This design was run with modified .lib files in place of the original ASAP7 PDK's. Gate delays, capacitances and power were changed (see the excerpt below), so these are not the results of the original ASAP7. The PDK's .lef, .gds and wire RC files are unchanged.

**config.mk**
```make
export PLATFORM = asap7
export DESIGN_NAME = dec_clk_monitor_flat
export DESIGN_NICKNAME = d
export VERILOG_FILES = /design/src/rtl/dec_clk_monitor_if.sv /design/src/rtl/dec_clk_monitor.sv /design/src/flat_wrapper.sv
export SDC_FILE = /design/constraint.sdc
export NUM_CORES = 1
export LEC_CHECK = 0
export ABC_AREA = 1
export CAP_MARGIN = 10
export CORE_ASPECT_RATIO = 0.6
export CORE_MARGIN = 2.5
export CORE_UTILIZATION = 40
export CORNER = TC
export DETAILED_ROUTE_END_ITERATION = 8
export DONT_BUFFER_PORTS = 1
export HOLD_SLACK_MARGIN = 2.0
export PLACE_DENSITY_LB_ADDON = 0.25
export SLEW_MARGIN = 20
export SYNTH_ARGS = -nofsm -noshare
export SYNTH_HDL_FRONTEND = slang
export SYNTH_SLANG_ARGS = --single-unit
export TC_NLDM_LIB_FILES = /design/modified/asap7sc7p5t_AO_RVT_TT_nldm_211120.lib /design/modified/asap7sc7p5t_INVBUF_RVT_TT_nldm_220122.lib /design/modified/asap7sc7p5t_OA_RVT_TT_nldm_211120.lib /design/modified/asap7sc7p5t_SIMPLE_RVT_TT_nldm_211120.lib /design/modified/asap7sc7p5t_SEQ_RVT_TT_nldm_220123.lib
```
**constraint.sdc**
```tcl
# times in ps, capacitances in fF
create_clock -name clk -period 350 [get_ports clk]
set_input_delay 35 -clock clk [delete_from_list [all_inputs] [get_ports clk]]
set_output_delay 35 -clock clk [all_outputs]
set_load 5 [all_outputs]
```
**src/rtl/dec_clk_monitor_if.sv**
```systemverilog
// rtl/dec_clk_monitor_if.sv - measurement output handshake bundle for dec_clk_monitor
//
// Signals:
//   meas_period : captured dec_clk period in clk cycles
//   meas_high   : captured dec_clk high time in clk cycles
//   meas_ovf    : captured period saturated (dec_clk stopped)
//   meas_valid  : measurement available
//   meas_ready  : consumer accepts the measurement
// Modports: master = monitor side, slave = consumer side.

interface dec_clk_monitor_if #(
    parameter int CNT_W = 8
);
    logic [CNT_W-1:0] meas_period;
    logic [CNT_W-1:0] meas_high;
    logic             meas_ovf;
    logic             meas_valid;
    logic             meas_ready;

    modport master (
        output meas_period,
        output meas_high,
        output meas_ovf,
        output meas_valid,
        input  meas_ready
    );

    modport slave (
        input  meas_period,
        input  meas_high,
        input  meas_ovf,
        input  meas_valid,
        output meas_ready
    );
endinterface

```
**src/rtl/dec_clk_monitor.sv**
```systemverilog
// rtl/dec_clk_monitor.sv - measures dec_clk period/high time and reports lock/error status
//
// Ports:
//   clk, rst        : clock, asynchronous active-high reset
//   dec_clk_in      : divided clock under test (asynchronous to clk)
//   expected_ratio  : ratio programmed into the divider
//   stat_clr        : pulse clearing err_sticky and overrun_sticky
//   meas            : measurement output register with valid/ready handshake
//   locked          : period matched expected_ratio LOCK_COUNT times in a row
//   err_sticky      : period mismatch seen while compare enabled
//   overrun_sticky  : unaccepted measurement was overwritten

module dec_clk_monitor #(
    parameter int CNT_W      = 8,
    parameter int RATIO_W    = 7,
    parameter int LOCK_COUNT = 4
) (
    input  logic                clk,
    input  logic                rst,
    input  logic                dec_clk_in,
    input  logic [RATIO_W-1:0]  expected_ratio,
    input  logic                stat_clr,
    dec_clk_monitor_if.master   meas,
    output logic                locked,
    output logic                err_sticky,
    output logic                overrun_sticky
);
    localparam logic [CNT_W-1:0] CNT_MAX  = '1;
    localparam logic [3:0]       LOCK_TGT = 4'(LOCK_COUNT);

    typedef enum logic {IDLE, MEAS} state_t;

    state_t           state_q, state_d;
    logic             s1, s2, s3;
    logic             rise;
    logic [CNT_W-1:0] period_q, period_d;
    logic [CNT_W-1:0] high_q, high_d;
    logic             cap_now, cap_ovf_now;

    // capture stage between the counters and the output register
    logic             cap_q;
    logic [CNT_W-1:0] cap_period_q, cap_high_q;
    logic             cap_ovf_q;

    logic [RATIO_W-1:0] ratio_q;
    logic               ratio_seen;
    logic               ratio_chg;
    logic               discard;
    logic [3:0]         match_cnt;
    logic               cmp_en;
    logic               is_match;
    logic               err_set;
    logic               ovr_set;

    assign rise = s2 & ~s3;

    always_ff @(posedge clk or posedge rst) begin
        if (rst) begin
            s1 <= 1'b0;
            s2 <= 1'b0;
            s3 <= 1'b0;
        end else begin
            s1 <= dec_clk_in;
            s2 <= s1;
            s3 <= s2;
        end
    end

    always_ff @(posedge clk or posedge rst) begin
        if (rst) begin
            state_q  <= IDLE;
            period_q <= '0;
            high_q   <= '0;
        end else begin
            state_q  <= state_d;
            period_q <= period_d;
            high_q   <= high_d;
        end
    end

    always_comb begin
        state_d     = state_q;
        period_d    = period_q;
        high_d      = high_q;
        cap_now     = 1'b0;
        cap_ovf_now = 1'b0;
        case (state_q)
            IDLE: begin
                period_d = '0;
                high_d   = '0;
                // first rise only arms the measurement (partial period)
                if (rise) begin
                    state_d  = MEAS;
                    period_d = CNT_W'(1);
                    high_d   = CNT_W'(1);
                end
            end
            MEAS: begin
                if (rise) begin
                    cap_now  = 1'b1;
                    period_d = CNT_W'(1);
                    high_d   = CNT_W'(1);
                end else if (period_q == CNT_MAX) begin
                    // dec_clk has stopped: report the saturated period and re-arm
                    cap_now     = 1'b1;
                    cap_ovf_now = 1'b1;
                    state_d     = IDLE;
                    period_d    = '0;
                    high_d      = '0;
                end else begin
                    period_d = period_q + CNT_W'(1);
                    if (s2) begin
                        high_d = high_q + CNT_W'(1);
                    end
                end
            end
            default: state_d = IDLE;
        endcase
    end

    always_ff @(posedge clk or posedge rst) begin
        if (rst) begin
            cap_q        <= 1'b0;
            cap_period_q <= '0;
            cap_high_q   <= '0;
            cap_ovf_q    <= 1'b0;
        end else begin
            cap_q <= cap_now;
            if (cap_now) begin
                cap_period_q <= period_q;
                cap_high_q   <= high_q;
                cap_ovf_q    <= cap_ovf_now;
            end
        end
    end

    always_ff @(posedge clk or posedge rst) begin
        if (rst) begin
            meas.meas_period <= '0;
            meas.meas_high   <= '0;
            meas.meas_ovf    <= 1'b0;
            meas.meas_valid  <= 1'b0;
        end else if (cap_q) begin
            meas.meas_period <= cap_period_q;
            meas.meas_high   <= cap_high_q;
            meas.meas_ovf    <= cap_ovf_q;
            meas.meas_valid  <= 1'b1;
        end else if (meas.meas_valid && meas.meas_ready) begin
            meas.meas_valid <= 1'b0;
        end
    end

    // ratio_seen suppresses a spurious "change" on the first cycle after reset
    assign ratio_chg = ratio_seen && (expected_ratio != ratio_q);
    assign cmp_en    = expected_ratio > RATIO_W'(1);
    assign is_match  = !cap_ovf_q && (cap_period_q == CNT_W'(expected_ratio));
    assign err_set   = cap_q && !ratio_chg && !discard && cmp_en && !is_match;
    assign ovr_set   = cap_q && meas.meas_valid && !meas.meas_ready;

    always_ff @(posedge clk or posedge rst) begin
        if (rst) begin
            ratio_q    <= '0;
            ratio_seen <= 1'b0;
            discard    <= 1'b0;
            match_cnt  <= '0;
            locked     <= 1'b0;
        end else begin
            ratio_q    <= expected_ratio;
            ratio_seen <= 1'b1;
            if (ratio_chg) begin
                match_cnt <= '0;
                locked    <= 1'b0;
                discard   <= 1'b1;
            end else if (cap_q) begin
                discard <= 1'b0;
                if (!cmp_en || !is_match) begin
                    match_cnt <= '0;
                    locked    <= 1'b0;
                end else if (!discard) begin
                    if (match_cnt != LOCK_TGT) begin
                        match_cnt <= match_cnt + 4'd1;
                    end
                    locked <= (match_cnt >= LOCK_TGT - 4'd1);
                end
            end else if (!cmp_en) begin
                match_cnt <= '0;
                locked    <= 1'b0;
            end
        end
    end

    // set has priority over a coincident stat_clr
    always_ff @(posedge clk or posedge rst) begin
        if (rst) begin
            err_sticky     <= 1'b0;
            overrun_sticky <= 1'b0;
        end else begin
            if (err_set) begin
                err_sticky <= 1'b1;
            end else if (stat_clr) begin
                err_sticky <= 1'b0;
            end
            if (ovr_set) begin
                overrun_sticky <= 1'b1;
            end else if (stat_clr) begin
                overrun_sticky <= 1'b0;
            end
        end
    end
endmodule

```
**src/flat_wrapper.sv**
```systemverilog
// flat-port wrapper written by rule: the top's interface ports become plain ports
module dec_clk_monitor_flat 
#(
    parameter int CNT_W      = 8,
    parameter int RATIO_W    = 7,
    parameter int LOCK_COUNT = 4
)
  (clk, rst, dec_clk_in, expected_ratio, stat_clr, locked, err_sticky, overrun_sticky, meas_meas_period, meas_meas_high, meas_meas_ovf, meas_meas_valid, meas_meas_ready);
  dec_clk_monitor_if #(.CNT_W(CNT_W)) meas_i ();
  input  logic clk;
  input  logic rst;
  input  logic dec_clk_in;
  input  logic [RATIO_W-1:0] expected_ratio;
  input  logic stat_clr;
  output logic locked;
  output logic err_sticky;
  output logic overrun_sticky;
  output wire logic [$bits(meas_i.meas_period)-1:0] meas_meas_period;
  output wire logic [$bits(meas_i.meas_high)-1:0] meas_meas_high;
  output wire logic [$bits(meas_i.meas_ovf)-1:0] meas_meas_ovf;
  output wire logic [$bits(meas_i.meas_valid)-1:0] meas_meas_valid;
  input wire logic [$bits(meas_i.meas_ready)-1:0] meas_meas_ready;
  assign meas_meas_period = meas_i.meas_period;
  assign meas_meas_high = meas_i.meas_high;
  assign meas_meas_ovf = meas_i.meas_ovf;
  assign meas_meas_valid = meas_i.meas_valid;
  assign meas_i.meas_ready = meas_meas_ready;
  dec_clk_monitor #(.CNT_W(CNT_W), .RATIO_W(RATIO_W), .LOCK_COUNT(LOCK_COUNT)) u_core (.clk(clk), .rst(rst), .dec_clk_in(dec_clk_in), .expected_ratio(expected_ratio), .stat_clr(stat_clr), .meas(meas_i), .locked(locked), .err_sticky(err_sticky), .overrun_sticky(overrun_sticky));
endmodule
```
**asap7_excerpts/config.mk**
```make
# Excerpt of asap7/config.mk
# The design's config.mk overrides what is set with ?=.
export DONT_USE_CELLS          = *x1p*_ASAP7* *xp*_ASAP7*
export DONT_USE_CELLS          += SDF* ICG*
export IO_PLACER_H             ?= M4
export IO_PLACER_V             ?= M5
export PLACE_DENSITY ?= 0.60
export MIN_ROUTING_LAYER       ?= M2
export MIN_CLK_ROUTING_LAYER   ?= M4
export MAX_ROUTING_LAYER       ?= M7
```
**asap7_excerpts/tech.lef**
```lef
# Excerpt of asap7/lef/asap7_tech_1x_201209.lef
LAYER M1
  TYPE ROUTING ;
  DIRECTION VERTICAL ;
  PITCH 0.036 ;
  WIDTH 0.018 ;
END M1
LAYER M2
  TYPE ROUTING ;
  DIRECTION HORIZONTAL ;
  WIDTH 0.018 ;
  PITCH 0.045 0.036 ;
END M2
LAYER M3
  TYPE ROUTING ;
  DIRECTION VERTICAL ;
  PITCH 0.036 ;
  WIDTH 0.018 ;
END M3
LAYER M4
  TYPE ROUTING ;
  DIRECTION HORIZONTAL ;
  PITCH 0.048 ;
  WIDTH 0.024 ;
END M4
LAYER M5
  TYPE ROUTING ;
  DIRECTION VERTICAL ;
  PITCH 0.048 ;
  WIDTH 0.024 ;
END M5
LAYER M6
  TYPE ROUTING ;
  DIRECTION HORIZONTAL ;
  PITCH 0.064 ;
  WIDTH 0.032 ;
END M6
LAYER M7
  TYPE ROUTING ;
  DIRECTION VERTICAL ;
  PITCH 0.064 ;
  WIDTH 0.032 ;
  TYPE ROUTING ;
  DIRECTION VERTICAL ;
END M7
# Excerpt of asap7/lef/asap7sc7p5t_28_R_1x_220121a.lef
SITE asap7sc7p5t
  CLASS CORE ;
  SIZE 0.054 BY 0.270 ;
END asap7sc7p5t
```
**asap7_excerpts/setRC.tcl**
```tcl
# Excerpt of asap7/setRC.tcl
# kohm/um and fF/um, for estimates until the routed wires are extracted.
set_layer_rc -layer M2 -resistance 4.62311E-02 -capacitance 1.84542E-01
set_layer_rc -layer M3 -resistance 3.63251E-02 -capacitance 1.53955E-01
set_layer_rc -layer M4 -resistance 2.03083E-02 -capacitance 1.89434E-01
set_layer_rc -layer M5 -resistance 1.93005E-02 -capacitance 1.71593E-01
set_layer_rc -layer M6 -resistance 1.18619E-02 -capacitance 1.76146E-01
set_layer_rc -layer M7 -resistance 1.25311E-02 -capacitance 1.47030E-01
set_wire_rc -signal -resistance 3.23151E-02 -capacitance 1.73323E-01
set_wire_rc -clock -resistance 5.13971E-02 -capacitance 1.44549E-01
```
**asap7_excerpts/modified/cells.lib**
```liberty
/* Modified .lib (not the original ASAP7 values) */
/* An excerpt, not the whole library; the values are the modified ones that the flow read. Cells:
   for some kinds of gate, the type with the most total area after synthesis of the first run. It
   also covers part of the worst setup path after synthesis of the first run. Delay tables are given
   for some arcs of that path, cut to the rows and columns near its slews and loads. The other
   tables are samples, cut to their first index points. Units and nominal conditions, the same in
   each file, are given once. Everything else is left out. */
/* /design/modified/asap7sc7p5t_AO_RVT_TT_nldm_211120.lib (modified) */
library (asap7sc7p5t_AO_RVT_TT_nldm_211120) {
  delay_model : table_lookup;
  capacitive_load_unit (1,ff);
  leakage_power_unit : "1pW";
  time_unit : "1ps";
  voltage_unit : "1V";
  nom_voltage : 0.7;
  lu_table_template (delay_template_7x7_x1) {
    variable_1 : input_net_transition;
    variable_2 : total_output_net_capacitance;
  }
  cell (AOI21x1_ASAP7_75t_R) {
    area : 0.11664;
    leakage_power () {
      value : 170.125;
    }
    pin (Y) {
      direction : output;
      function : "(!A1 * !B) + (!A2 * !B)";
      max_capacitance : 23.04;
      timing () {
        related_pin : "A2";
        timing_sense : negative_unate;
        timing_type : combinational;
        cell_rise (delay_template_7x7_x1) {
          index_1 ("20, 40");
          index_2 ("0.36, 0.72");
          values ( \
            "15.0876, 17.0807", \
            "18.9659, 21.3884" \
          );
        }
      }
    }
    pin (A1) {
      direction : input;
      capacitance : 1.09027;
      rise_capacitance : 1.07685;
      fall_capacitance : 1.09027;
    }
    pin (A2) {
      direction : input;
      capacitance : 0.944023;
      rise_capacitance : 0.944023;
      fall_capacitance : 0.943216;
    }
    pin (B) {
      direction : input;
      capacitance : 1.11168;
      rise_capacitance : 1.11168;
      fall_capacitance : 1.10975;
    }
  }
}
/* /design/modified/asap7sc7p5t_INVBUF_RVT_TT_nldm_220122.lib (modified) */
library (asap7sc7p5t_INVBUF_RVT_TT_nldm_211120) {
  lu_table_template (delay_template_7x7_x1) {
    variable_1 : input_net_transition;
    variable_2 : total_output_net_capacitance;
  }
  power_lut_template (power_template_7x7_x1) {
    variable_1 : input_transition_time;
    variable_2 : total_output_net_capacitance;
  }
  cell (BUFx2_ASAP7_75t_R) {
    area : 0.0729;
    leakage_power () {
      value : 122.783;
    }
    pin (Y) {
      direction : output;
      function : "A";
      max_capacitance : 92.16;
    }
    pin (A) {
      direction : input;
      capacitance : 0.438109;
      rise_capacitance : 0.438109;
      fall_capacitance : 0.438069;
    }
  }
  cell (BUFx4f_ASAP7_75t_R) {
    area : 0.11664;
    pin (Y) {
      direction : output;
      function : "A";
      max_capacitance : 184.32;
      timing () {
        related_pin : "A";
        timing_sense : positive_unate;
        timing_type : combinational;
        cell_fall (delay_template_7x7_x1) {
          index_1 ("40, 80");
          index_2 ("5.76, 11.52");
          values ( \
            "40.0312, 46.6109", \
            "50.8519, 57.6311" \
          );
        }
      }
    }
    pin (A) {
      direction : input;
      capacitance : 0.823436;
      rise_capacitance : 0.823436;
      fall_capacitance : 0.823075;
    }
  }
  cell (INVx1_ASAP7_75t_R) {
    area : 0.04374;
    leakage_power () {
      value : 46.0429;
    }
    pin (Y) {
      direction : output;
      function : "!A";
      max_capacitance : 46.08;
      internal_power () {
        related_pin : "A";
        rise_power (power_template_7x7_x1) {
          index_1 ("5, 10, 20");
          index_2 ("0.72, 1.44, 2.88");
          values ( \
            "0.179932, 0.18464, 0.187821", \
            "0.172031, 0.176472, 0.177832", \
            "0.16926, 0.172068, 0.177649" \
          );
        }
      }
    }
    pin (A) {
      direction : input;
      capacitance : 0.570334;
      rise_capacitance : 0.570334;
      fall_capacitance : 0.570075;
    }
  }
  cell (INVx2_ASAP7_75t_R) {
    area : 0.05832;
    pin (Y) {
      direction : output;
      function : "!A";
      max_capacitance : 92.16;
      timing () {
        related_pin : "A";
        timing_sense : negative_unate;
        timing_type : combinational;
        cell_rise (delay_template_7x7_x1) {
          index_1 ("10, 20");
          index_2 ("2.88, 5.76, 11.52");
          values ( \
            "17.0048, 25.75, 43.1251", \
            "22.5252, 31.5864, 48.8116" \
          );
        }
      }
    }
    pin (A) {
      direction : input;
      capacitance : 1.09739;
      rise_capacitance : 1.09739;
      fall_capacitance : 1.09628;
    }
  }
}
/* /design/modified/asap7sc7p5t_OA_RVT_TT_nldm_211120.lib (modified) */
library (asap7sc7p5t_OA_RVT_TT_nldm_211120) {
  lu_table_template (delay_template_7x7_x1) {
    variable_1 : input_net_transition;
    variable_2 : total_output_net_capacitance;
  }
  cell (OAI21x1_ASAP7_75t_R) {
    area : 0.11664;
    leakage_power () {
      value : 168.102;
    }
    pin (Y) {
      direction : output;
      function : "(!A1 * !A2) + (!B)";
      max_capacitance : 46.08;
      timing () {
        related_pin : "A1";
        timing_sense : negative_unate;
        timing_type : combinational;
        cell_rise (delay_template_7x7_x1) {
          index_1 ("5, 10, 20");
          index_2 ("0.72, 1.44");
          values ( \
            "12.088, 15.4222", \
            "13.8629, 17.2306", \
            "17.5444, 21.0869" \
          );
        }
      }
    }
    pin (A1) {
      direction : input;
      capacitance : 1.32376;
      rise_capacitance : 1.32376;
      fall_capacitance : 1.30549;
    }
    pin (A2) {
      direction : input;
      capacitance : 1.13347;
      rise_capacitance : 1.13347;
      fall_capacitance : 1.13338;
    }
    pin (B) {
      direction : input;
      capacitance : 1.48832;
      rise_capacitance : 1.48577;
      fall_capacitance : 1.48832;
    }
  }
}
/* /design/modified/asap7sc7p5t_SIMPLE_RVT_TT_nldm_211120.lib (modified) */
library (asap7sc7p5t_SIMPLE_RVT_TT_nldm_211120) {
  lu_table_template (delay_template_7x7_x1) {
    variable_1 : input_net_transition;
    variable_2 : total_output_net_capacitance;
  }
  power_lut_template (power_template_7x7_x1) {
    variable_1 : input_transition_time;
    variable_2 : total_output_net_capacitance;
  }
  cell (AND3x1_ASAP7_75t_R) {
    area : 0.08748;
    leakage_power () {
      value : 112.851;
    }
    pin (Y) {
      direction : output;
      function : "(A * B * C)";
      max_capacitance : 46.08;
      timing () {
        related_pin : "A";
        timing_sense : positive_unate;
        timing_type : combinational;
        cell_rise (delay_template_7x7_x1) {
          index_1 ("5, 10");
          index_2 ("0.72, 1.44");
          values ( \
            "26.9409, 31.5933", \
            "28.5348, 33.2453" \
          );
        }
      }
    }
    pin (A) {
      direction : input;
      capacitance : 0.55437;
      rise_capacitance : 0.553756;
      fall_capacitance : 0.55437;
    }
    pin (B) {
      direction : input;
      capacitance : 0.519834;
      rise_capacitance : 0.519834;
      fall_capacitance : 0.508635;
    }
    pin (C) {
      direction : input;
      capacitance : 0.519153;
      rise_capacitance : 0.519153;
      fall_capacitance : 0.50692;
    }
  }
  cell (NAND2x1_ASAP7_75t_R) {
    area : 0.08748;
    leakage_power () {
      value : 112.22;
    }
    pin (Y) {
      direction : output;
      function : "(!A) + (!B)";
      max_capacitance : 46.08;
    }
    pin (A) {
      direction : input;
      capacitance : 0.821852;
      rise_capacitance : 0.821852;
      fall_capacitance : 0.791796;
    }
    pin (B) {
      direction : input;
      capacitance : 0.821975;
      rise_capacitance : 0.82074;
      fall_capacitance : 0.821975;
    }
  }
  cell (NAND2x2_ASAP7_75t_R) {
    area : 0.1458;
    pin (Y) {
      direction : output;
      function : "(!A) + (!B)";
      max_capacitance : 92.16;
      timing () {
        related_pin : "B";
        timing_sense : negative_unate;
        timing_type : combinational;
        cell_rise (delay_template_7x7_x1) {
          index_1 ("20, 40");
          index_2 ("1.44, 2.88, 5.76");
          values ( \
            "20.4452, 25.7173, 34.6581", \
            "27.3377, 34.4225, 45.7248" \
          );
        }
      }
    }
    pin (A) {
      direction : input;
      capacitance : 1.5953;
      rise_capacitance : 1.5953;
      fall_capacitance : 1.53346;
    }
    pin (B) {
      direction : input;
      capacitance : 1.6928;
      rise_capacitance : 1.69166;
      fall_capacitance : 1.6928;
    }
  }
  cell (NOR2x1_ASAP7_75t_R) {
    area : 0.08748;
    leakage_power () {
      value : 63.1884;
    }
    pin (Y) {
      direction : output;
      function : "(!A * !B)";
      max_capacitance : 46.08;
      timing () {
        related_pin : "A";
        timing_sense : negative_unate;
        timing_type : combinational;
        cell_fall (delay_template_7x7_x1) {
          index_1 ("10, 20, 40");
          index_2 ("0.72, 1.44");
          values ( \
            "9.53625, 11.7839", \
            "12.4315, 14.9484", \
            "16.4794, 20.0108" \
          );
        }
      }
      internal_power () {
        related_pin : "B";
        rise_power (power_template_7x7_x1) {
          index_1 ("5, 10");
          index_2 ("0.72, 1.44");
          values ( \
            "0.246327, 0.251155", \
            "0.238518, 0.245946" \
          );
        }
      }
    }
    pin (A) {
      direction : input;
      capacitance : 0.89121;
      rise_capacitance : 0.857731;
      fall_capacitance : 0.89121;
    }
    pin (B) {
      direction : input;
      capacitance : 0.90529;
      rise_capacitance : 0.90529;
      fall_capacitance : 0.903092;
    }
  }
  cell (NOR2x2_ASAP7_75t_R) {
    area : 0.1458;
    pin (Y) {
      direction : output;
      function : "(!A * !B)";
      max_capacitance : 92.16;
      timing () {
        related_pin : "B";
        timing_sense : negative_unate;
        timing_type : combinational;
        cell_fall (delay_template_7x7_x1) {
          index_1 ("10, 20, 40, 80");
          index_2 ("1.44, 2.88, 5.76");
          values ( \
            "8.3484, 10.5829, 15.0154", \
            "10.7415, 13.6, 18.2151", \
            "14.0305, 17.9648, 23.9719", \
            "18.5241, 23.7913, 32.1083" \
          );
        }
      }
    }
    pin (A) {
      direction : input;
      capacitance : 1.7184;
      rise_capacitance : 1.65775;
      fall_capacitance : 1.7184;
    }
    pin (B) {
      direction : input;
      capacitance : 1.82524;
      rise_capacitance : 1.82524;
      fall_capacitance : 1.81873;
    }
  }
  cell (OR3x1_ASAP7_75t_R) {
    area : 0.08748;
    leakage_power () {
      value : 89.8957;
    }
    pin (Y) {
      direction : output;
      function : "(A) + (B) + (C)";
      max_capacitance : 46.08;
      timing () {
        related_pin : "A";
        timing_sense : positive_unate;
        timing_type : combinational;
        cell_rise (delay_template_7x7_x1) {
          index_1 ("5, 10");
          index_2 ("0.72, 1.44");
          values ( \
            "17.4292, 21.4382", \
            "19.6243, 23.6257" \
          );
        }
      }
    }
    pin (A) {
      direction : input;
      capacitance : 0.485037;
      rise_capacitance : 0.485037;
      fall_capacitance : 0.483318;
    }
    pin (B) {
      direction : input;
      capacitance : 0.453511;
      rise_capacitance : 0.444229;
      fall_capacitance : 0.453511;
    }
    pin (C) {
      direction : input;
      capacitance : 0.453745;
      rise_capacitance : 0.443598;
      fall_capacitance : 0.453745;
    }
  }
  cell (TIEHIx1_ASAP7_75t_R) {
    area : 0.04374;
    leakage_power () {
      value : 1.4117;
    }
    pin (H) {
      direction : output;
      function : "1";
    }
  }
  cell (XNOR2x2_ASAP7_75t_R) {
    area : 0.16038;
    leakage_power () {
      value : 319.325;
    }
    pin (Y) {
      direction : output;
      function : "(A * B) + (!A * !B)";
      max_capacitance : 92.16;
      timing () {
        related_pin : "A";
        timing_sense : positive_unate;
        timing_type : combinational;
        when : "B";
        cell_rise (delay_template_7x7_x1) {
          index_1 ("5, 10");
          index_2 ("1.44, 2.88, 5.76");
          values ( \
            "27.4832, 32.1214, 40.0867", \
            "28.9323, 33.5699, 41.5367" \
          );
        }
      }
    }
    pin (A) {
      direction : input;
      capacitance : 1.0991;
      rise_capacitance : 1.09428;
      fall_capacitance : 1.0991;
    }
    pin (B) {
      direction : input;
      capacitance : 1.06259;
      rise_capacitance : 1.06259;
      fall_capacitance : 0.94442;
    }
  }
}
/* /design/modified/asap7sc7p5t_SEQ_RVT_TT_nldm_220123.lib (modified) */
library (asap7sc7p5t_SEQ_RVT_TT_nldm_220123) {
  lu_table_template (delay_template_7x7) {
    variable_1 : input_net_transition;
    variable_2 : total_output_net_capacitance;
  }
  power_lut_template (passive_power_template_7x1) {
    variable_1 : input_transition_time;
  }
  cell (DFFASRHQNx1_ASAP7_75t_R) {
    area : 0.37908;
    leakage_power () {
      value : 476.116;
    }
    pin (QN) {
      direction : output;
      function : "IQN";
      max_capacitance : 46.08;
      timing () {
        related_pin : "CLK";
        timing_sense : non_unate;
        timing_type : rising_edge;
        cell_rise (delay_template_7x7) {
          index_1 ("5, 10");
          index_2 ("2.88, 5.76");
          values ( \
            "58.5014, 71.1978", \
            "60.0574, 72.7546" \
          );
        }
      }
    }
    pin (CLK) {
      direction : input;
      capacitance : 0.444383;
      rise_capacitance : 0.444383;
      fall_capacitance : 0.442652;
      internal_power () {
        when : "(!D * !RESETN * !SETN * !QN)";
        rise_power (passive_power_template_7x1) {
          index_1 ("5, 10");
          values ( \
            "0.416542, 0.412008" \
          );
        }
      }
    }
    pin (D) {
      direction : input;
      capacitance : 0.539212;
      rise_capacitance : 0.539212;
      fall_capacitance : 0.536405;
    }
    pin (RESETN) {
      direction : input;
      capacitance : 0.710198;
      rise_capacitance : 0.710198;
      fall_capacitance : 0.707831;
    }
    pin (SETN) {
      direction : input;
      capacitance : 1.03627;
      rise_capacitance : 1.03415;
      fall_capacitance : 1.03627;
    }
    ff (IQN,IQNN) {
      clear : "!SETN";
      clocked_on : "CLK";
      next_state : "!D";
      preset : "!RESETN";
    }
  }
}
```
The following results are with the modified .lib, not the original.
The excerpt's cells in the synthesized netlist of the first run
Cells by type
  DFFASRHQNx1: number 72, area 27.294 um^2
  NOR2x1: number 109, area 9.535 um^2
  INVx1: number 73, area 3.193 um^2
  AOI21x1: number 18, area 2.100 um^2
  NAND2x1: number 19, area 1.662 um^2
  OAI21x1: number 14, area 1.633 um^2
  XNOR2x2: number 6, area 0.962 um^2
  BUFx2: number 10, area 0.729 um^2
  OR3x1: number 8, area 0.700 um^2
  NOR2x2: number 4, area 0.583 um^2
  AND3x1: number 6, area 0.525 um^2
  NAND2x2: number 3, area 0.437 um^2
  BUFx4f: number 2, area 0.233 um^2
  INVx2: number 3, area 0.175 um^2
  TIEHIx1: number 1, area 0.044 um^2
  types not in the excerpt (13): number 55, area 6.532 um^2
  all cells: number 403, area 56.337 um^2

Slew, load and delay along the worst setup path after synthesis of the first run
No wires, ideal clock.
Launch
  path kind: flip-flop to flip-flop
  clock arrival at the launching flip-flop: 0.0 ps
Arc by arc
  DFFASRHQNx1: timing arc CLK to QN, transitions rise to rise, input slew 0.0 ps, fanout 4, load capacitance 3.33 fF, cell delay 58.9 ps, output arrival 58.9 ps
  NOR2x1: timing arc A to Y, transitions rise to fall, input slew 38.7 ps, fanout 1, load capacitance 1.10 fF, cell delay 18.0 ps, output arrival 76.9 ps
  INVx2: timing arc A to Y, transitions fall to rise, input slew 18.0 ps, fanout 3, load capacitance 3.17 fF, cell delay 22.3 ps, output arrival 99.3 ps
  NOR2x2: timing arc B to Y, transitions rise to fall, input slew 27.1 ps, fanout 3, load capacitance 2.92 fF, cell delay 15.2 ps, output arrival 114.5 ps
  NAND2x2: timing arc B to Y, transitions fall to rise, input slew 20.5 ps, fanout 4, load capacitance 3.96 fF, cell delay 29.3 ps, output arrival 143.8 ps
  NOR2x2: timing arc B to Y, transitions rise to fall, input slew 43.2 ps, fanout 2, load capacitance 2.58 fF, cell delay 17.6 ps, output arrival 161.4 ps
  NAND2x2: timing arc B to Y, transitions fall to rise, input slew 20.9 ps, fanout 3, load capacitance 3.17 fF, cell delay 27.0 ps, output arrival 188.4 ps
  NOR2x2: timing arc B to Y, transitions rise to fall, input slew 37.8 ps, fanout 3, load capacitance 3.49 fF, cell delay 18.7 ps, output arrival 207.1 ps
  NAND2x2: timing arc B to Y, transitions fall to rise, input slew 22.0 ps, fanout 2, load capacitance 2.20 fF, cell delay 24.0 ps, output arrival 231.1 ps
  AOI21x1: timing arc A2 to Y, transitions rise to fall, input slew 33.6 ps, fanout 7, load capacitance 6.24 fF, cell delay 37.0 ps, output arrival 268.1 ps
  BUFx4f: timing arc A to Y, transitions fall to fall, input slew 55.3 ps, fanout 10, load capacitance 9.57 fF, cell delay 48.6 ps, output arrival 316.7 ps
  AOI21x1: timing arc A2 to Y, transitions fall to rise, input slew 27.1 ps, fanout 1, load capacitance 0.54 fF, cell delay 17.5 ps, output arrival 334.2 ps
At the end point
  arrival time: 334.2 ps
  data required time: 324.4 ps
  setup slack: -9.8 ps

The following results are with the modified .lib, not the original.
==> out/metrics.yaml, run 1 <==
critical_path:
  critPathKind: "flip-flop to flip-flop"
  crit_start: "u_core.period_q[0]$_DFF_PP0_"
  reg2reg_depth: 11
  crit_end: "u_core.cap_high_q[6]$_DFFE_PP0P_"
  arrival_ps: 399
  cpMaxStageDelayCell: "DFFASRHQNx1"
  slowest_delay_ps: 58
  worstPathCellList: "NOR2x1 -> INVx2 -> NOR2x2 -> NAND2x2 -> NOR2x2 -> NAND2x2 -> NOR2x2 -> NAND2x2 -> AOI21x1 -> BUFx10 -> AOI21x1"
  startpoint_type: "flip-flop"
  end_kind: "flip-flop"
  rr_endpoint: "u_core.cap_high_q[6]$_DFFE_PP0P_"
  rrSetupSlack_ps: 10
  crit_required_ps: 409
  cp_max_fo: 7
  rr_startpoint: "u_core.period_q[0]$_DFF_PP0_"
drt:
  wire_per_inst_um: 1.66
  vias: 3521
  ant_nets: 0
  wl_um: 1000
  drtIter0Drc: 89
  drc_errors: 0
  drt-pass1-iter-count: 4
  viasPerCell: 5.81
sta:
  rsz0062_at_grt: "true"
  fin_crit_sh_pct: 97.1
  finalHoldViolCount: 0
  tightestPinTransition_ps: 161
  holdWs_ps: 7.46
  setup_viol: 0
  fmax_mhz: 2940
  timing.final.crit_period_ps: 340
  slew_viol_final: 0
  relSlewSlack_pct: 49.8
  skew_ps: 5.12
logic_synthesis:
  ys.warnings.count: 1
  synth_cells: 403
  ys_types: 28
  avgSynthCellArea_sq_um: 0.140
  syn_area_sq_um: 56.3
  ys_ff_latch: 72
  synth_seq_area_share_pct: 48.4
finish:
  nNetsFinal: 547
  layout_commonest_cell: "NOR2x1"
  seqCellArea_sq_um: 27.3
  area_delta_synth_final_pct: 20.8
  layout_common_cells: "109 x NOR2x1, 73 x TIEHIx1, 72 x DFFASRHQNx1"
  antennaDiodeCount: 0
  fill_cells: 685
  multi_input_area_sq_um: 24.8
  post_route_cells_drive_above_1_share_pct: 21.3
die:
  io_pins: 33
  num_rows: 33
  dieArea_sq_um: 288
  die_h_um: 14.2
  dieWidth_um: 20.3
  coreArea_sq_um: 136
  start_util_pct: 41.4
power_and_ir_drop:
  p_leak_nw: 49.4
  powerDensity_mw_per_mm2: 12000
  power_mw: 0.818
  irDropWorstVdd_mv: 3.93
placed_design:
  post-dp-hpwl_um: 717
  gp_congestion: 0.521
  io_buffers: 0
global_routing:
  grt_max_degree: 43
  grtUsageTotal_pct: 4.25
  grt-ovfl-total: 0
  grt_pass1_vias: 3147
  grt_pass1_wl_um: 1570
cts:
  clockBufferDepth: 2
  root_buffer: "BUFx4"
  clock_latency_ps: 78
  cts_tree: "built"
  clk_pin_slew_ps: 29
  h-tree-depth: 3
  cts_sinks: 72
  cts_made_buffers: 9
worst_hold_path:
  hold_path_class: "primary input to async pin"
outcome:
  status: "finished, final reports clean"
job:
  maxCapViolCount: 0
area by class of cell:
cell class	count	share of cell area (%)
multi-input combinational	241	36.4
tie	73	4.69
clock inverter	2	0.214
inverter	76	5.01
sequential	72	40.1
clock buffer	14	3.11
tap	66	2.83
timing repair buffer	62	7.63
per-layer routing:
| metal | vias up | track usage [%] | wire length (um) |
|---|---|---|---|
| M1 | 1403 | - | - |
| M2 | 1953 | 10.4 | 472 |
| M3 | 139 | 7.28 | 414 |
| M4 | 26 | 2.02 | 86 |
| M5 | 0 | 1.17 | 31 |
| M6 | 0 | 0 | 0 |
| M7 | - | 0 | 0 |
worst max-delay path: cells and delay by family (launching register included):
| kind | cells | cell delay, ps |
|---|---|---|
| compound gates | 2 | 49 |
| flops | 1 | 58 |
| simple gates | 7 | 140 |
| buf+inv | 2 | 69 |
synthesized netlist by cell type:
master       number  share of area (%)
XOR2x2            5                1.4
OA21x2            4               0.72
OR4x1             1               0.18
NAND3x1           1               0.28
AO32x1            1               0.21
BUFx4f            2               0.41
NOR3x1           11                3.1
NOR2x2            4                1.0
INVx1            73                5.7
NAND2x2           3               0.78
BUFx6f            2               0.52
DFFASRHQNx1      72                 48
OAI21x1          14                2.9
NOR3x2            1               0.52
AND3x1            6               0.93
BUFx3             1               0.16
BUFx2            10                1.3
OR2x2             1               0.16
NOR2x1          109                 17
NAND2x1          19                3.0
AO21x1           21                3.3
TIEHIx1           1              0.078
OAI22x1           1               0.26
AND2x2            5               0.78
INVx2             3               0.31
OR3x1             8                1.2
XNOR2x2           6                1.7
AOI21x1          18                3.7
what timing repair did:
item | 4_1_cts | 5_1_grt
endpoints found under the hold margin | 41 | 0
resized for setup | 0 | 9
hold buffers | 40 | 0
setup buffers | 0 | 7
setup endpoints to repair | 0 | 27
sequential cells by signal (all words and copies together), names as in the netlist, 4 cells and up:
name                     flops
u_core.cap_high_q            8
u_core.cap_period_q          8
u_core.high_q                8
u_core.match_cnt             4
u_core.meas.meas_high        8
u_core.meas.meas_period      8
u_core.period_q              8
u_core.ratio_q               7
worst min path at each step:
stage / startpoint / endpoint / cells past startpoint
2_1_floorplan: expected_ratio[0] / u_core.ratio_q[0]$_DFF_PP0_ / 0
3_3_place_gp: dec_clk_in / u_core.s1$_DFF_PP0_ / 0
3_5_place_dp: dec_clk_in / u_core.s1$_DFF_PP0_ / 0
4_1_cts: rst / u_core.meas.meas_period[3]$_DFFE_PP0P_ / 3
5_1_grt: rst / u_core.cap_period_q[2]$_DFFE_PP0P_ / 3
6_report: rst / u_core.cap_period_q[4]$_DFFE_PP0P_ / 3
logic make-up (layout without fill, tap and decap cells):
group                     after synthesis  in the layout  synth area share, %
DFF                                    72             72                 48.4
and+or+nand+nor                       169            171                 28.9
AOI/OAI and AO/OA                      59             59                 11.1
buffers and inverters                  91            154                 8.36
other                                   1             73               0.0776
xor gates and xnor gates               11             11                 3.13
stage by stage:
step                instance area, sq um  util, %  cells  setup TNS (ps)  setup slack [ps]
floorplan                           59.7        -    475           -78.3             -5.72
global placement                    61.4     45.1    539               0              12.8
detailed placement                  61.4     45.1    539               0              3.68
CTS                                 66.6     48.9    595               0              3.52
global route                        68.1     50.0    606           -21.7             -4.32
finish                              68.1     50.0    606               0              10.2
where the power goes:
group | internal, mW | switching, mW
Combinational | 0.0841 | 0.102
Clock | 0.164 | 0.0844
Sequential | 0.359 | 0.0251
Total | 0.607 | 0.211
Note: power is estimated with default switching activity, not from simulation.
==> run 2: changes to the inputs <==
PLACE_DENSITY = 0.7   (was unset)
PLACE_DENSITY_LB_ADDON = unset   (was 0.25)
The following results are with the modified .lib, not the original.
==> run 2 against run 1 <==
Wire length up 4.7%; critical endpoint is now u_core.cap_period_q[2]$_DFFE_PP0P_; hold slack better by 5.3 ps; worst setup slack better by 2.1 ps; total power down 3.4%; largest cell class unchanged; critical path depth unchanged; highest routed layer unchanged; largest power group unchanged.
==> out/metrics.yaml, run 2 (synthesis results as in run 1) <==
placed_design:
  io_buffers: 0
  gp_congestion: 0.556
  post-dp-hpwl_um: 763
  dp_slack_ps: 10.3
sta:
  tns_ps: 0
  timing.final.crit_period_ps: 338
  relSlewSlack_pct: 59.4
  tightestPinTransition_ps: 130
  finalHoldViolCount: 0
  holdWs_ps: 12.7
  fmax_mhz: 2960
  fin_crit_sh_pct: 96.5
  slew_viol_final: 0
  rsz0062_at_grt: "true"
  skew_ps: 5.10
  fin_ws_ps: 12.3
  setup_viol: 0
die:
  die_h_um: 14.2
  io_pins: 33
  dieWidth_um: 20.3
  start_util_pct: 41.4
  coreArea_sq_um: 136
  dieArea_sq_um: 288
  num_rows: 33
drt:
  wl_um: 1050
  vias: 3528
  wire_per_inst_um: 1.74
  drt-pass1-iter-count: 3
  ant_nets: 0
  viasPerCell: 5.84
  drc_errors: 0
  drtIter0Drc: 53
global_routing:
  grt_max_degree: 38
  grt-ovfl-total: 0
  grtUsageTotal_pct: 4.56
  grt_pass1_vias: 3323
  grt_pass1_wl_um: 1690
cts:
  clockBufferDepth: 2
  h-tree-depth: 3
  root_buffer: "BUFx4"
  clk_pin_slew_ps: 30
  cts_sinks: 72
  clock_latency_ps: 79
  cts_made_buffers: 9
  cts_tree: "built"
critical_path:
  rr_startpoint: "u_core.period_q[0]$_DFF_PP0_"
  end_kind: "flip-flop"
  critPathKind: "flip-flop to flip-flop"
  crit_required_ps: 411
  arrival_ps: 398
  startpoint_type: "flip-flop"
  crit_start: "u_core.period_q[0]$_DFF_PP0_"
  cp_max_fo: 8
worst_hold_path:
  hp-start: "stat_clr"
  hold_path_class: "primary input to flip-flop"
power_and_ir_drop:
  p_leak_nw: 48.0
  irDropWorstVdd_mv: 4.53
  power_mw: 0.790
  powerDensity_mw_per_mm2: 11700
finish:
  nNetsFinal: 545
  fill_cells: 676
  layout_commonest_cell: "NOR2x1"
  layout_common_cells: "108 x NOR2x1, 73 x TIEHIx1, 72 x DFFASRHQNx1"
  area_delta_synth_final_pct: 19.6
  antennaDiodeCount: 0
  post_route_cells_drive_above_1_share_pct: 21.0
outcome:
  status: "finished, final reports clean"
job:
  maxCapViolCount: 0
-- run 2: changes by cell type in the layout (fill, tap and decap cells not counted), sizes merged --
cell  change
BUF       -5
INV       +3
-- run 2: worst paths after layout --
check	to	slack, ps	cells past startpoint
worst max-delay path	u_core.cap_period_q[2]$_DFFE_PP0P_	12	11
worst min-delay path	u_core.overrun_sticky$_DFFE_PP0P_	13	4
worst max register to register	u_core.cap_period_q[2]$_DFFE_PP0P_	12	11
worst min register to register	u_core.s2$_DFF_PP0_	46	1
max in group asynchronous	u_core.meas.meas_period[6]$_DFFE_PP0P_	222	5
min in group asynchronous	u_core.match_cnt[2]$_DFFE_PP0P_	25	4
-- run 2: through the flow --
stage | cell area [sq um] | utilization (%) | std cells
after floorplan | 59.7 | - | 475
after global placement | 61.8 | 45.4 | 544
after detailed placement | 61.8 | 45.4 | 544
after CTS | 66.8 | 49.0 | 601
after global routing | 67.4 | 49.5 | 604
final | 67.4 | 49.5 | 604
-- run 2: area by class of cell --
class	instances	area, sq um	area share, %
repair buffers	60	4.81	7.14
inverters	76	3.41	5.06
well taps	66	1.92	2.86
clock buffers	11	1.56	2.31
multi-input cells	241	24.8	36.8
flip-flops and latches	72	27.3	40.5
tie cells	73	3.19	4.74
clock inverters	5	0.423	0.627
-- run 2: routing by layer --
metal	wire, um	up-vias	track usage (%)
M1	-	1399	-
M2	458	1934	11.0
M3	460	173	8.33
M4	106	22	2.10
M5	26	0	0.897
M6	0	0	0
M7	0	-	0
-- run 2: critical path: stages, from the launching register on --
cell         delay [ps]
DFFASRHQNx1          58
NOR2x1               15
INVx2                21
NOR2x2               16
NAND2x2              25
NOR2x2               16
NAND2x2              29
NOR2x2               20
NAND2x2              25
AOI21x1              26
BUFx3                47
AOI21x1              20
-- run 2: where the power goes --
group / switching [mW] / total [mW] / leakage (nW) / internal, mW
Clock: 0.0892 / 0.218 / 2.33 / 0.129
Sequential: 0.0248 / 0.384 / 20.0 / 0.359
Combinational: 0.104 / 0.189 / 25.7 / 0.0842
-- run 2: repair_timing --
action	4_1_cts	5_1_grt
setup buffers	0	0
hold endpoints to repair	43	1
hold buffers	41	1
resized for setup	0	6
setup endpoints to repair	0	18
==> run 3: changes to the inputs <==
CORE_ASPECT_RATIO = unset   (was 0.6)
The following results are with the modified .lib, not the original.
==> run 3 against run 2 <==
Sequential share of layout area increased by 0.14 points; critical path depth unchanged; combinational power decreased by 4%; sequential cell count unchanged; critical path type unchanged; clock skew increased by 0.12 ps; hold slack got worse by 1.4 ps; global-route usage decreased by 0.39 points; count of clock-buffer cells in the layout increased by 1; largest cell class unchanged; final area decreased by 0.35%; highest routed layer unchanged; clock power decreased by 22%.
==> out/metrics.yaml, run 3 (synthesis results as in run 1) <==
cts:
  root_buffer: "BUFx4"
  cts_sinks: 72
  cts_setup_buffers: 0
  clockBufferDepth: 2
  clk_pin_slew_ps: 28
  clock_latency_ps: 78
  cts_made_buffers: 9
  h-tree-depth: 3
  cts_tree: "built"
drt:
  drt-pass1-iter-count: 3
  vias: 3476
  drc_errors: 0
  wire_per_inst_um: 1.54
  drtIter0Drc: 109
  wl_um: 954
  ant_nets: 0
  viasPerCell: 5.62
critical_path:
  arrival_ps: 400
  cp_max_fo: 19
  rrSetupSlack_ps: 10
  rr_startpoint: "u_core.period_q[0]$_DFF_PP0_"
  reg2reg_depth: 11
  crit_required_ps: 410
  crit_end: "u_core.cap_high_q[1]$_DFFE_PP0P_"
  end_kind: "flip-flop"
  startpoint_type: "flip-flop"
  crit_start: "u_core.period_q[0]$_DFF_PP0_"
  rr_endpoint: "u_core.cap_high_q[1]$_DFFE_PP0P_"
  critPathKind: "flip-flop to flip-flop"
finish:
  antennaDiodeCount: 0
  layout_commonest_cell: "NOR2x1"
  layout_common_cells: "108 x NOR2x1, 73 x TIEHIx1, 72 x DFFASRHQNx1"
  fill_cells: 668
  post_route_cells_drive_above_1_share_pct: 20.3
  nNetsFinal: 541
  area_delta_synth_final_pct: 19.2
global_routing:
  grt-ovfl-total: 0
  grt_pass1_vias: 3282
  grt_max_degree: 39
  grtUsageTotal_pct: 4.17
  grt_pass1_wl_um: 1530
power_and_ir_drop:
  p_leak_nw: 46.8
  combPwrFrac_pct: 24.8
  power_frac_clock_pct: 23.0
  seqPwrFrac_pct: 52.3
  switchingPower_mw: 0.204
  powerDensity_mw_per_mm2: 10900
  intPower_mw: 0.531
  irDropWorstVdd_mv: 3.31
  power_mw: 0.735
  sw_frac_of_total_pct: 27.8
sta:
  tightestPinTransition_ps: 156
  skew_ps: 5.22
  fin_crit_sh_pct: 97.2
  holdWs_ps: 11.4
  slew_viol_final: 0
  rsz0062_at_grt: "true"
  fmax_mhz: 2940
  setup_viol: 0
  timing.final.crit_period_ps: 340
  relSlewSlack_pct: 51.4
  finalHoldViolCount: 0
die:
  start_util_pct: 41.0
  dieWidth_um: 16.9
  dieArea_sq_um: 284
  coreArea_sq_um: 137
  io_pins: 33
  num_rows: 43
  die_h_um: 16.9
worst_hold_path:
  hold_path_class: "primary input to async pin"
placed_design:
  io_buffers: 0
  gp_congestion: 0.508
  post-dp-hpwl_um: 694
job:
  maxCapViolCount: 0
outcome:
  status: "finished, final reports clean"
run 3: power by group through the flow:
stage                     Clock [mW]  Sequential, mW  Combinational (mW)
after floorplan                    0           0.393               0.154
after detailed placement           0           0.394               0.172
after global placement             0           0.394               0.170
final                          0.169           0.384               0.182
after CTS                      0.171           0.385               0.182
after global routing           0.179           0.386               0.192
run 3: critical path, cell delays in order (launching register included):
cell and delay [ps]:
DFFASRHQNx1 58, NOR2x1 15, INVx2 21, NOR2x2 16
NAND2x2 26, NOR2x2 17, NAND2x2 28, NOR2x2 20
NAND2x2 26, AOI21x1 23, BUFx6f 44, AOI21x1 22
run 3: layout make-up:
| class | count | area [sq um] | share of cell area [%] |
|---|---|---|---|
| tap | 86 | 2.51 | 3.73 |
| inverter | 76 | 3.41 | 5.08 |
| clock inverter | 3 | 0.204 | 0.304 |
| clock buffer | 12 | 1.25 | 1.87 |
| timing repair buffer | 56 | 4.52 | 6.73 |
| multi-input combinational | 241 | 24.8 | 36.9 |
| sequential | 72 | 27.3 | 40.6 |
| tie | 73 | 3.19 | 4.75 |
run 3: how the worst min path moves through the flow:
stage,slack [ps],endpoint,startpoint,cells past startpoint
finish,11,u_core.ratio_q[3]$_DFF_PP0_,rst,4
global route,7,u_core.ratio_q[3]$_DFF_PP0_,rst,4
CTS,2,u_core.ratio_q[6]$_DFF_PP0_,expected_ratio[6],3
detailed placement,26,u_core.s1$_DFF_PP0_,dec_clk_in,0
global placement,26,u_core.s1$_DFF_PP0_,dec_clk_in,0
floorplan,26,u_core.ratio_q[0]$_DFF_PP0_,expected_ratio[0],0
run 3: per-stage QoR:
stage	TNS, ps	area, sq um	instances	util, %	worst slack, ps
after floorplan	-78.3	59.7	475	-	-5.72
after global placement	0	62.1	560	45.2	15.4
after detailed placement	0	62.1	560	45.2	7.76
after CTS	0	66.4	614	48.3	5.68
after global routing	-42.3	67.2	619	48.9	-7.26
final	0	67.2	619	48.9	9.80
run 3: metal layers:
metal / up-vias / wire length, um / GRT usage, %
M1: 1390 / - / -
M2: 1920 / 353 / 8.53
M3: 128 / 498 / 8.63
M4: 38 / 64 / 1.45
M5: 0 / 36 / 1.67
M6: 0 / 0 / 0
M7: - / 0 / 0
run 3: timing repair:
action	in CTS	in global routing
setup endpoints to repair	0	19
hold buffers	39	3
gates resized for setup	0	7
endpoints found under the hold margin	43	3
